File: src/rtl/mem_access_stage.sv
// Memory stage: issues handshaked dmem accesses, extracts load bytes, buffers one result for writeback.
// Latency 1 (non-mem/misaligned) or 2+ (memory); in_ready drops while an access is outstanding or the buffer is held.
module mem_access_stage #(
   parameter int TIMEOUT_CYCLES = 255,
   parameter int CNT_WIDTH      = 8
) (
   input  logic        clk,
   input  logic        reset,
   input  logic        in_valid,
   output logic        in_ready,
   input  logic [15:0] in_result,
   input  logic [15:0] in_wdata,
   input  logic        in_mem_read,
   input  logic        in_mem_write,
   input  logic        in_mem_byte,
   output logic [15:0] dmem_address,
   output logic        dmem_read,
   output logic        dmem_write,
   output logic [1:0]  dmem_byte_enable,
   output logic [15:0] dmem_wdata,
   input  logic [15:0] dmem_rdata,
   input  logic        dmem_resp,
   output logic        out_valid,
   input  logic        out_ready,
   output logic [15:0] out_data,
   output logic        out_err
);

   typedef enum logic {IDLE, ACCESS} state_t;

   // Last counter value before abort; unused when the timeout is disabled.
   localparam logic [CNT_WIDTH-1:0] TO_LAST =
      (TIMEOUT_CYCLES == 0) ? '0 : CNT_WIDTH'(TIMEOUT_CYCLES - 1);
   localparam logic [CNT_WIDTH-1:0] CNT_ONE = CNT_WIDTH'(1);

   state_t               state;
   logic [CNT_WIDTH-1:0] cnt;
   logic [15:0]          addr_q;
   logic [15:0]          wdata_q;
   logic                 byte_q;
   logic                 write_q;

   logic                 active;
   logic                 accept;
   logic                 is_mem;
   logic                 misaligned;
   logic                 timed_out;
   logic [15:0]          resp_data;

   assign active     = (state == ACCESS);
   assign in_ready   = (state == IDLE) && (!out_valid || out_ready);
   assign accept     = in_valid && in_ready;
   assign is_mem     = in_mem_read || in_mem_write;
   assign misaligned = is_mem && !in_mem_byte && in_result[0];
   assign timed_out  = (TIMEOUT_CYCLES != 0) && active && !dmem_resp && (cnt == TO_LAST);

   assign dmem_read        = active && !write_q;
   assign dmem_write       = active && write_q;
   assign dmem_address     = active ? {addr_q[15:1], 1'b0} : 16'h0000;
   assign dmem_wdata       = active ? wdata_q : 16'h0000;
   assign dmem_byte_enable = !active ? 2'b00 :
                             !byte_q ? 2'b11 :
                             addr_q[0] ? 2'b10 : 2'b01;

   always_comb begin
      resp_data = dmem_rdata;
      if (write_q)
         resp_data = addr_q;
      else if (byte_q)
         resp_data = {8'h00, addr_q[0] ? dmem_rdata[15:8] : dmem_rdata[7:0]};
   end

   always_ff @(posedge clk or posedge reset) begin
      if (reset) begin
         state     <= IDLE;
         cnt       <= '0;
         addr_q    <= 16'h0000;
         wdata_q   <= 16'h0000;
         byte_q    <= 1'b0;
         write_q   <= 1'b0;
         out_valid <= 1'b0;
         out_data  <= 16'h0000;
         out_err   <= 1'b0;
      end else begin
         // Consume first; a result loaded this same edge overrides it.
         if (out_ready)
            out_valid <= 1'b0;
         case (state)
            IDLE: begin
               if (accept) begin
                  if (!is_mem || misaligned) begin
                     out_valid <= 1'b1;
                     out_data  <= misaligned ? 16'h0000 : in_result;
                     out_err   <= misaligned;
                  end else begin
                     state   <= ACCESS;
                     cnt     <= '0;
                     addr_q  <= in_result;
                     wdata_q <= in_wdata;
                     byte_q  <= in_mem_byte;
                     write_q <= in_mem_write;
                  end
               end
            end
            ACCESS: begin
               if (dmem_resp) begin
                  state     <= IDLE;
                  out_valid <= 1'b1;
                  out_data  <= resp_data;
                  out_err   <= 1'b0;
               end else if (timed_out) begin
                  state     <= IDLE;
                  out_valid <= 1'b1;
                  out_data  <= 16'h0000;
                  out_err   <= 1'b1;
               end else if (cnt != '1) begin
                  cnt <= cnt + CNT_ONE;
               end
            end
            default: state <= IDLE;
         endcase
      end
   end

endmodule

File: config.mk
export PLATFORM = asap7
export DESIGN_NAME = mem_access_stage
export DESIGN_NICKNAME = d
export VERILOG_FILES = /design/src/rtl/mem_access_stage.sv
export SDC_FILE = /design/constraint.sdc
export NUM_CORES = 1
export LEC_CHECK = 0
export BUFFER_PORTS_ARGS = -buffer_cell BUFx4_ASAP7_75t_R
export CAP_MARGIN = 10
export CORE_AREA = 2 2 13.4 13.6
export CORNER = BC
export DETAILED_ROUTE_END_ITERATION = 10
export DIE_AREA = 0 0 15.4 15.6
export HOLD_SLACK_MARGIN = 10.0
export SLEW_MARGIN = 25
export SYNTH_ARGS = -nofsm -noshare
export SYNTH_HDL_FRONTEND = slang
export SYNTH_SLANG_ARGS = --single-unit
export TNS_END_PERCENT = 1
File: constraint.sdc
# times in ps, capacitances in fF
create_clock -name clk -period 240 [get_ports clk]
set_input_delay 24 -clock clk [delete_from_list [all_inputs] [get_ports clk]]
set_output_delay 24 -clock clk [all_outputs]
set_load 1 [all_outputs]
=== After elaboration in Yosys (flattened, before gate mapping) ===
Cells that the tools add are included.

* Output and inout bits: 55
* Word-level logic and storage cells: 76
* Register bits after elaboration: 61

* Equality and inequality tests: 9
* Muxes and demuxes: 36
* $add $sub $neg: 1
* Bitwise operators: 2
* Reduce and logical (&&, ||, !) cells: 19

{| class="wikitable"
|+ Operators with widths
! cell !! number
|-
| $mux 16 || 9
|-
| $mux 8 || 6
|-
| $pmux 16 s2 || 1
|-
| $pmux 8 s2 || 1
|-
| $mux 1 || 13
|-
| $add 8x1->8 const B || 1
|-
| $eq 8x8->1 const B || 1
|-
| $logic_and 1x1->1 || 8
|-
| $ne 2x2->1 const B || 4
|-
| $ne 8x8->1 const B || 1
|-
| $mux 2 || 3
|-
| $pmux 1 s2 || 3
|-
| $reduce_and 3->1 || 2
|-
| $logic_not 1->1 || 5
|-
| $reduce_and 5->1 || 1
|-
| $ne 2x1->1 const B || 2
|-
| $logic_or 1x1->1 || 3
|-
| $ne 3x2->1 const B || 1
|-
| $not 1->1 || 2
|}

=== Depth between registers and ports, before layout ===
Gate-level depths: netlist of run 1.

* Depth after elaboration: 7
* Gate-level depth with buffers: 8

=== Least setup slack after synthesis of run 1 ===
Ideal clock, no wire load.

* Kind: register to register
* From: register cnt[5]
* To: register out_data[10]
* Period minus slack after synthesis: 218.8 ps
* Data required time: 225.4 ps
* Stages on the path, launching flop included: 8
* Data arrival time: 204.1 ps
* Path slack: 21.2 ps
* Cells stage by stage: DFFASRHQNx1 > OR4x1 > OR5x1 > AO221x1 > BUFx6f > BUFx6f > NAND2x1 > OA21x2

* Longest elaborated chain between the ends: 4

{| class="wikitable"
|+ RTL lines
! item !! RTL line !! text
|-
| from (decl) || 37 || <nowiki>logic [CNT_WIDTH-1:0] cnt;</nowiki>
|-
| from (signal assigned) || 117 || <nowiki>cnt <= cnt + CNT_ONE;</nowiki>
|-
| $eq 8x8->1 || 55 || <nowiki>assign timed_out = (TIMEOUT_CYCLES != 0) && active && !dmem_resp && (cnt == TO_LAST);</nowiki>
|-
| $logic_and 1x1->1 || 55 ||
|-
| $ne 3x2->1 (no source line) || - ||
|-
| $reduce_and 3->1 (no source line) || - ||
|-
| to (signal assigned) || 93 || <nowiki>out_data <= misaligned ? 16'h0000 : in_result;</nowiki>
|-
| to (signal assigned) || 109 || <nowiki>out_data <= resp_data;</nowiki>
|-
| to (decl) || 25 || <nowiki>output logic [15:0] out_data,</nowiki>
|}

Every way passes these cells.
A chain may end at the register's enable or synchronous reset.

=== Worst setup path in the final report of run 1 ===
* From: register cnt[6]
* To: register out_data[6]

The elaborated chain is that of the path after synthesis.

==> summary.txt, run 1 <==
Status
  – Status: completed

Clock tree
  – Clock-pin slew on the worst setup and hold paths: 15 ps
  – Num CTS Buffers: 9
  – CTS sink count: 61
  – Maximum root-to-sink buffer count: 2
  – Clk root buf: BUFx4
  – H-tree Lvls: 3
  – CTS tree: built
  – Clk Latency, worst-skew pair: 46 ps
  – CTS resizes: 0

Critical path
  – R2R depth: 7
  – R2R setup slack: 3 ps
  – Critical path required time: 283 ps
  – Critical Setup Path Class: reg2reg
  – Critical path cell sequence: OR4x1 > OR5x1 > AO221x1 > BUFx6f > AOI21x1 > AOI22x1 > BUFx2
  – Critical Path Source: cnt[6]$_DFFE_PP0P_
  – Reg-to-reg endpoint: out_data[6]$_DFFE_PP0P_
  – Worst EP arrival: 279 ps
  – CP endpoint kind: flop
  – FF-to-FF Start: cnt[6]$_DFFE_PP0P_
  – Slowest stage delay, CP: 44 ps
  – Crit path max-delay cell type: DFFASRHQNx1
  – CP max FO: 34
  – Critical Path Sink: out_data[6]$_DFFE_PP0P_
  – Startpoint types: flop

Routing
  – Drt initial violations: 116
  – Final WL: 1420 µm
  – Detail Route Antenna Nets: 0
  – DRC viols: 0
  – Via Count: 4407
  – Vias per cell: 6.30
  – DRT Pass-1 Iters: 4
  – Avg WL per Cell: 2.02 µm

Placement
  – GP Congestion: 0.563
  – Port bufs: 109
  – Hpwl dp: 1020 µm
  – Dpl cell area: 66.5 µm²

Die
  – Die width: 15.4 µm
  – I/O pin cnt: 111
  – Core Area: 129 µm²
  – Die Area: 240 µm²
  – Vert. Die Dim: 15.6 µm
  – Num rows: 42
  – Initial Util: 39.6%

GRT
  – Largest net degree at the start of global routing: 41
  – Grt total ovfl: 0
  – Vias in the first global route: 4208
  – GRT Total Usage: 7.22%
  – First-pass GRT wire length: 2240 µm

Job
  – Max_cap viols: 0

Timing
  – Final setup skew: 2.45 ps
  – Worst-Margin Slew: 126 ps
  – Highest Clock Rate: 4.22 GHz
  – Final hold vios: 0
  – Min Tclk post-route: 237 ps
  – Setup TNS: 0 ps
  – RSZ-0062 raised after global routing: no
  – Final Max Tran Viols: 0
  – Relative slew slack: 60.7%
  – Endpoints failing setup: 0
  – Final period utilization: 98.6%

Cells and area
  – Fin area: 74.0 µm²
  – Layout area overhead: 45.4%
  – Fillers: 727
  – Share of cells above drive strength 1: 48.1%
  – Antenna Cells: 0
  – Nets: 666

Power
  – Worst IR Drop VDD: 0.00634 V
  – Pwr/cell area: 25100 nW/µm²
  – LEAKAGE: 38.2 nW

Yosys
  – Synth top area share: 45.4%
  – Most frequent cell after synthesis: DFFASRHQNx1
  – Seq/Total Area, Yosys: 45.4%
  – Ranking of synthesized cells by area: DFFASRHQNx1 45%, OA21x2 11%, NAND2x1 7.0%, NOR2x1 7.0%, AO21x1 3.1%
  – Cell taking the most area after synthesis: DFFASRHQNx1
  – Async set-reset flop share out of synthesis: 100%
  – Post-Syn Area: 50.9 µm²
  – Commonest cells post-synth: 61 x DFFASRHQNx1, 54 x OA21x2, 41 x NAND2x1, 41 x NOR2x1, 35 x INVx1
  – Ys flop type: DFFASRHQNx1
  – Syn avg cell area: 0.141 µm²
  – Syn. warnings: 1
  – Mapped Cells: 360
  – Yosys reg bits: 61
  – Cell variety after synth: 26

Worst hold path
  – HP Class: in2reg
[flip-flops by register name (all words and copies together) (netlist names)]
name / flops
out_valid: 1
out_err: 1
out_data: 16
wdata_q: 16
active: 1
byte_q: 1
cnt: 8
write_q: 1
addr_q: 16
[what timing repair did]
action	in CTS	in global routing
hold buffers	76	4
setup buffers	0	0
endpoints found under the hold margin	45	4
endpoints found under the setup margin	0	0
[per-layer routing]
metal,routed length [µm],global-route usage (%),share of wire (%)
M2,539,15.8,38
M4,150,3.58,11
M6,0,0,0
M7,0,0,0
M3,651,13.3,46
M5,72,2.84,5.1
[kinds of logic (layout without fill, tap and decap cells)]
kind of cell	count (synthesis)	after routing	share of synthesized area, %
other	2	62	0.172
buffers and inverters	58	253	7.25
AO/OA/AOI/OAI	123	123	26.9
flip-flops	61	61	45.4
AND/OR/NAND/NOR	116	116	20.2
[critical path, delay by kind of cell, from the launching register on]
family	cells	cell delay, ps
simple gates	2	74
flops	1	44
compound gates	3	58
buf+inv	2	39
[cell usage in the layout (no fill, tap or decap)]
cell / count
OAI21x1: 9
OR5x1: 2
NOR3x1: 1
INVx3: 3
BUFx2: 82
OA21x2: 54
BUFx4: 118
OR4x1: 1
OR3x1: 12
TIEHIx1: 61
AOI22x1: 8
TIELOx1: 1
BUFx3: 7
AO211x2: 1
NOR2x1: 41
AO21x1: 18
INVx1: 34
INVx2: 1
AOI21x1: 7
NAND2x2: 1
AO32x1: 8
BUFx6f: 6
OA211x2: 3
OR2x2: 12
AO22x1: 8
BUFx8: 1
OAI22x1: 5
AND2x2: 6
DFFASRHQNx1: 61
AO221x1: 2
NAND2x1: 40
BUFx12: 1
[worst min path at each step]
stage,cells past startpoint,slack (ps),startpoint,end
after floorplan,1,18,out_ready,out_valid$_DFF_PP0_
after global placement,2,37,out_ready,out_valid$_DFF_PP0_
after detailed placement,2,37,out_ready,out_valid$_DFF_PP0_
after CTS,3,10,in_result[4],addr_q[4]$_DFFE_PP0P_
after global routing,4,10,in_result[5],out_data[5]$_DFFE_PP0P_
final,4,12,in_result[5],out_data[5]$_DFFE_PP0P_
[final cells by class]
type                       count  area [µm²]  area share (%)
tie                           62        2.71            3.66
clock inverter                 3       0.219           0.295
inverter                      35        1.55            2.09
sequential                    61        23.1            31.2
timing repair buffer         202        18.4            24.9
multi-input combinational    239        24.1            32.5
tap                           84        2.45            3.31
clock buffer                  13        1.47            1.99
[power breakdown]
part	switching (mW)	internal, mW	leakage [nW]
clock	0.144	0.153	1.30
combinational	0.350	0.498	29.6
sequential	0.146	0.571	7.30
[stage by stage]
| step | util [%] | setup WS, ps | instances | total power, mW | hold slack, ps |
|---|---|---|---|---|---|
| final | 57.6 | 3.30 | 699 | 1.86 | 11.9 |
| after global routing | 57.6 | 4.51 | 699 | 1.93 | 10.1 |
| after CTS | 57.3 | 15.3 | 695 | 1.87 | 10.0 |
| after detailed placement | 51.7 | 23.2 | 603 | 1.54 | 36.6 |
| after global placement | 51.7 | 26.3 | 603 | 1.54 | 36.7 |
| after floorplan | - | 21.2 | 420 | 1.27 | 18.1 |
(Power assumes the default switching activity.)
==> run 2: changes to the inputs <==
SETUP_SLACK_MARGIN = 50.0   (was unset)
==> summary.txt, run 2 (synthesis gave the netlist of run 1 again) <==
Critical path
  – WP depth: 6
  – Worst EP arrival: 238 ps
  – Critical path required time: 273 ps
  – Slowest stage delay, CP: 44 ps
  – R2R depth: 6
  – Critical Setup Path Class: reg2reg
  – Critical Path Source: cnt[6]$_DFFE_PP0P_
  – CP max FO: 9
  – R2R setup slack: 35 ps
  – Delay-heaviest family, CP: simple AND/OR/NAND/NOR gates
  – FF-to-FF Start: cnt[6]$_DFFE_PP0P_
  – Buf+Inv Stages, Crit Path: 1
  – Startpoint types: flop
  – Reg-to-reg endpoint: out_data[14]$_DFFE_PP0P_
  – CP endpoint kind: flop
  – Critical path cell sequence: OR4x1 > OR5x1 > AO221x2 > BUFx12f > NAND2x1 > OA21x2
  – Crit path max-delay cell type: DFFASRHQNx1
  – Critical Path Sink: out_data[14]$_DFFE_PP0P_

Clock tree
  – Clk Latency, worst-skew pair: 46 ps
  – CTS sink count: 61
  – H-tree Lvls: 3
  – Maximum root-to-sink buffer count: 2
  – Num CTS Buffers: 9
  – Clock-pin slew on the worst setup and hold paths: 15 ps
  – Clk root buf: BUFx4
  – CTS tree: built

Routing
  – Vias per cell: 6.11
  – Drt initial violations: 113
  – Detail Route Antenna Nets: 0
  – DRC viols: 0
  – Via Count: 4384
  – Final WL: 1430 µm
  – DRT Pass-1 Iters: 4
  – Avg WL per Cell: 1.99 µm

Cells and area
  – Layout area overhead: 49.9%
  – Regs by FF count: addr_q (16), out_data (16), wdata_q (16)
  – Commonest non-fill, non-tap cell in the layout: BUFx4
  – Nets: 685
  – Share of cells above drive strength 1: 50.0%
  – Most frequent cells in the layout: 118 x BUFx4, 80 x BUFx2, 61 x DFFASRHQNx1, 61 x TIEHIx1, 54 x OA21x2
  – Antenna Cells: 0

Power
  – Worst IR Drop VDD: 0.00669 V
  – Overall power: 1.94 mW
  – LEAKAGE: 40.8 nW
  – Pwr/cell area: 25400 nW/µm²

Die
  – Die Area: 240 µm²
  – Vert. Die Dim: 15.6 µm
  – Num rows: 42
  – I/O pin cnt: 111
  – Die width: 15.4 µm
  – Core Area: 129 µm²
  – Initial Util: 39.6%

Timing
  – Relative slew slack: 69.1%
  – Final hold vios: 0
  – Final Max Tran Viols: 0
  – Min Tclk post-route: 205 ps
  – Final period utilization: 85.6%
  – Final setup skew: 2.25 ps
  – RSZ-0062 raised after global routing: yes
  – Highest Clock Rate: 4.87 GHz
  – Endpoints failing setup: 0
  – Setup TNS: 0 ps
  – Worst-Margin Slew: 98.8 ps

Worst hold path
  – HP Class: in2async

GRT
  – Vias in the first global route: 4264
  – Grt total ovfl: 0
  – Largest net degree at the start of global routing: 41
  – First-pass GRT wire length: 2240 µm
  – GRT Total Usage: 7.22%

Job
  – Max_cap viols: 0

Placement
  – GP Congestion: 0.555
  – Hpwl dp: 1020 µm
  – Port bufs: 109

Status
  – Status: completed
run 2: cell types whose count changed in the layout (fill, tap and decap cells not counted), sizes merged:
cell	previous run	this run
BUF	215	235
INV	38	37
run 2: layout make-up:
class | count | area [µm²]
fillers | 700 | 52.3
clock inverters | 2 | 0.146
tie cells | 62 | 2.71
well taps | 84 | 2.45
multi-input cells | 239 | 24.1
clock buffers | 14 | 1.85
flip-flops and latches | 61 | 23.1
repair buffers | 221 | 20.4
inverters | 35 | 1.55
run 2: where the power goes:
group          total, mW  switching [mW]  internal [mW]
Sequential         0.699           0.128          0.571
Clock              0.339           0.143          0.195
Combinational      0.902           0.372          0.530
Total               1.94           0.644           1.30
run 2: routing by layer:
metal	share of wire [%]	wire [µm]	global-route usage, %	vias up
M1	-	-	-	1688
M2	39	559	15.5	2377
M3	47	668	13.8	252
M4	8.6	123	3.00	67
M5	5.6	80	3.16	0
M6	0	0	0	0
M7	0	0	0	-
run 2: stage by stage:
step	cells	setup slack (ps)	hold WS, ps	instance area, µm²	util [%]
floorplan	420	24.6	18.1	53.5	-
finish	718	34.5	13.4	76.3	59.3
detailed placement	605	27.3	36.5	66.4	51.7
global placement	605	29.9	36.4	66.4	51.7
global route	718	33.0	11.7	76.3	59.3
CTS	712	38.4	13.0	75.6	58.8
run 2: worst min path at each step:
stage	from	endpoint	slack (ps)
floorplan	out_ready	out_valid$_DFF_PP0_	18
global placement	out_ready	out_valid$_DFF_PP0_	36
detailed placement	out_ready	out_valid$_DFF_PP0_	37
CTS	reset	wdata_q[11]$_DFFE_PP0P_	13
global route	reset	wdata_q[11]$_DFFE_PP0P_	12
finish	reset	wdata_q[11]$_DFFE_PP0P_	13
run 2: worst reg2reg max path, stage delays in order (launching register included):
cell         delay (ps)
DFFASRHQNx1          44
OR4x1                31
OR5x1                34
AO221x2              36
BUFx12f              19
NAND2x1              12
OA21x2               16
run 2: repair_timing:
item	CTS	global route
cloned	2	1
gates resized for setup	14	3
setup buffers	9	5
pin swaps	4	3
endpoints found under the setup margin	70	90
hold buffers	80	0
endpoints found under the hold margin	71	0
==> run 3: changes to the inputs <==
REMOVE_ABC_BUFFERS = 1   (was unset)
SKIP_CTS_REPAIR_TIMING = 1   (was unset)
==> summary.txt, run 3 (synthesis gave the netlist of run 1 again) <==
Cells and area
  – Multi-input logic area: 24.1 µm²
  – Regs by FF count: addr_q (16), out_data (16), wdata_q (16)
  – Layout area overhead: 47.7%
  – Commonest non-fill, non-tap cell in the layout: BUFx4
  – Share of cells above drive strength 1: 49.1%
  – Most frequent cells in the layout: 118 x BUFx4, 78 x BUFx2, 61 x DFFASRHQNx1, 61 x TIEHIx1, 54 x OA21x2
  – Fin area: 75.2 µm²
  – Register area: 23.1 µm²
  – Finished Core Util: 58.5%
  – Antenna Cells: 0
  – Fillers: 703
  – Nets: 674
  – Cell Count, Final, Fillers Out: 707

GRT
  – First-pass GRT wire length: 2070 µm
  – Vias in the first global route: 3752
  – Largest net degree at the start of global routing: 36
  – GRT Total Usage: 6.73%
  – Grt total ovfl: 0

Clock tree
  – CTS tree: built
  – Clk root buf: BUFx4
  – Clk Latency, worst-skew pair: 45 ps
  – H-tree Lvls: 3
  – Maximum root-to-sink buffer count: 2
  – Num CTS Buffers: 9
  – Clock-pin slew on the worst setup and hold paths: 15 ps
  – CTS sink count: 61

Status
  – Status: completed

Timing
  – Final period utilization: 88.6%
  – Worst-Margin Slew: 116 ps
  – Worst Hold Margin: 11.2 ps
  – Final hold vios: 0
  – Relative slew slack: 63.8%
  – RSZ-0062 raised after global routing: yes
  – Final setup skew: 2.72 ps
  – Min Tclk post-route: 213 ps
  – Final Max Tran Viols: 0
  – Endpoints failing setup: 0
  – Setup WS post-layout: 27.5 ps
  – Setup TNS: 0 ps
  – Highest Clock Rate: 4.70 GHz

Placement
  – Hpwl dp: 1020 µm
  – DP Cell Count: 606
  – Port bufs: 109
  – Dpl cell area: 66.6 µm²
  – GP Congestion: 0.558
  – Pre-CTS setup slack: 22.5 ps

Critical path
  – Slowest stage delay, CP: 53 ps
  – R2R depth: 6
  – R2R setup slack: 27 ps
  – CP endpoint kind: flop
  – CP max FO: 4
  – Delay-heaviest family, CP: simple AND/OR/NAND/NOR gates
  – Startpoint types: flop
  – Critical path cell sequence: BUFx3 > OR3x1 > OR3x1 > OR5x1 > OA21x2 > NOR2x1
  – Critical Setup Path Class: reg2reg
  – WP depth: 6
  – Buf+Inv Stages, Crit Path: 1
  – Worst EP arrival: 243 ps
  – Crit path max-delay cell type: DFFASRHQNx1
  – Critical Path Most Common Cell: OR3x1
  – Critical path required time: 271 ps

Power
  – Sequential share of power: 37.1%
  – Overall power: 1.91 mW
  – Clock share of power: 16.3%
  – LEAKAGE: 39.7 nW
  – Sw frac: 33.5%
  – P_sw: 638 µW
  – Worst IR Drop VDD: 0.00742 V
  – Pwr/cell area: 25400 nW/µm²
  – Internal: 1.27 mW
  – Combinational share of power: 46.7%

Die
  – Num rows: 42
  – I/O pin cnt: 111
  – Initial Util: 39.6%
  – Vert. Die Dim: 15.6 µm
  – Die Area: 240 µm²
  – Die width: 15.4 µm
  – Core Area: 129 µm²

Routing
  – Vias per cell: 6.38
  – DRT Pass-1 Iters: 2
  – DRC viols: 0
  – Avg WL per Cell: 2.01 µm
  – Final WL: 1420 µm
  – Via Count: 4510
  – Detail Route Antenna Nets: 0
  – Drt initial violations: 87

Worst hold path
  – Hold path depth: 4
  – HP Class: in2reg

Job
  – Max_cap viols: 0
## run 3: changes by cell type in the layout (fill, tap and decap cells not counted), sizes merged
| cell | previous run | this run |
|---|---|---|
| BUF | 235 | 226 |
| INV | 37 | 35 |
## run 3: worst register-to-register path: stages, from the launching register on
cell         delay [ps]
DFFASRHQNx1          53
BUFx3                21
OR3x1                28
OR3x1                28
OR5x1                39
OA21x2               21
NOR2x1                8
## run 3: worst paths after layout
path | start | end
worst min-delay path | in_result[6] | out_data[6]$_DFFE_PP0P_
worst max-delay path | cnt[0]$_DFFE_PP0P_ | cnt[7]$_DFFE_PP0P_
worst max register to register | cnt[0]$_DFFE_PP0P_ | cnt[7]$_DFFE_PP0P_
worst min register to register | out_data[6]$_DFFE_PP0P_ | out_data[6]$_DFFE_PP0P_
min in group asynchronous | reset | out_valid$_DFF_PP0_
max in group asynchronous | reset | wdata_q[14]$_DFFE_PP0P_
## run 3: layout make-up
type                    count  area share [%]
tie cells                  62            3.61
clock buffers              16            2.39
inverters                  35            2.06
repair buffers            210            25.8
flip-flops and latches     61            30.8
well taps                  84            3.26
multi-input cells         239            32.1
## run 3: power groups by stage
stage | Clock [mW] | Sequential, mW | Combinational [mW]
finish | 0.310 | 0.707 | 0.890
global route | 0.323 | 0.716 | 0.935
CTS | 0.312 | 0.717 | 0.821
detailed placement | 0 | 0.724 | 0.819
global placement | 0 | 0.725 | 0.812
floorplan | 0 | 0.732 | 0.517
## run 3: metal layers
layer / track usage, % / routed length [µm] / vias up
M1: - / - / 1666
M7: 0 / 0 / -
M6: 0 / 0 / 0
M3: 11.8 / 641 / 293
M2: 15.0 / 549 / 2498
M4: 3.89 / 170 / 53
M5: 2.57 / 62 / 0
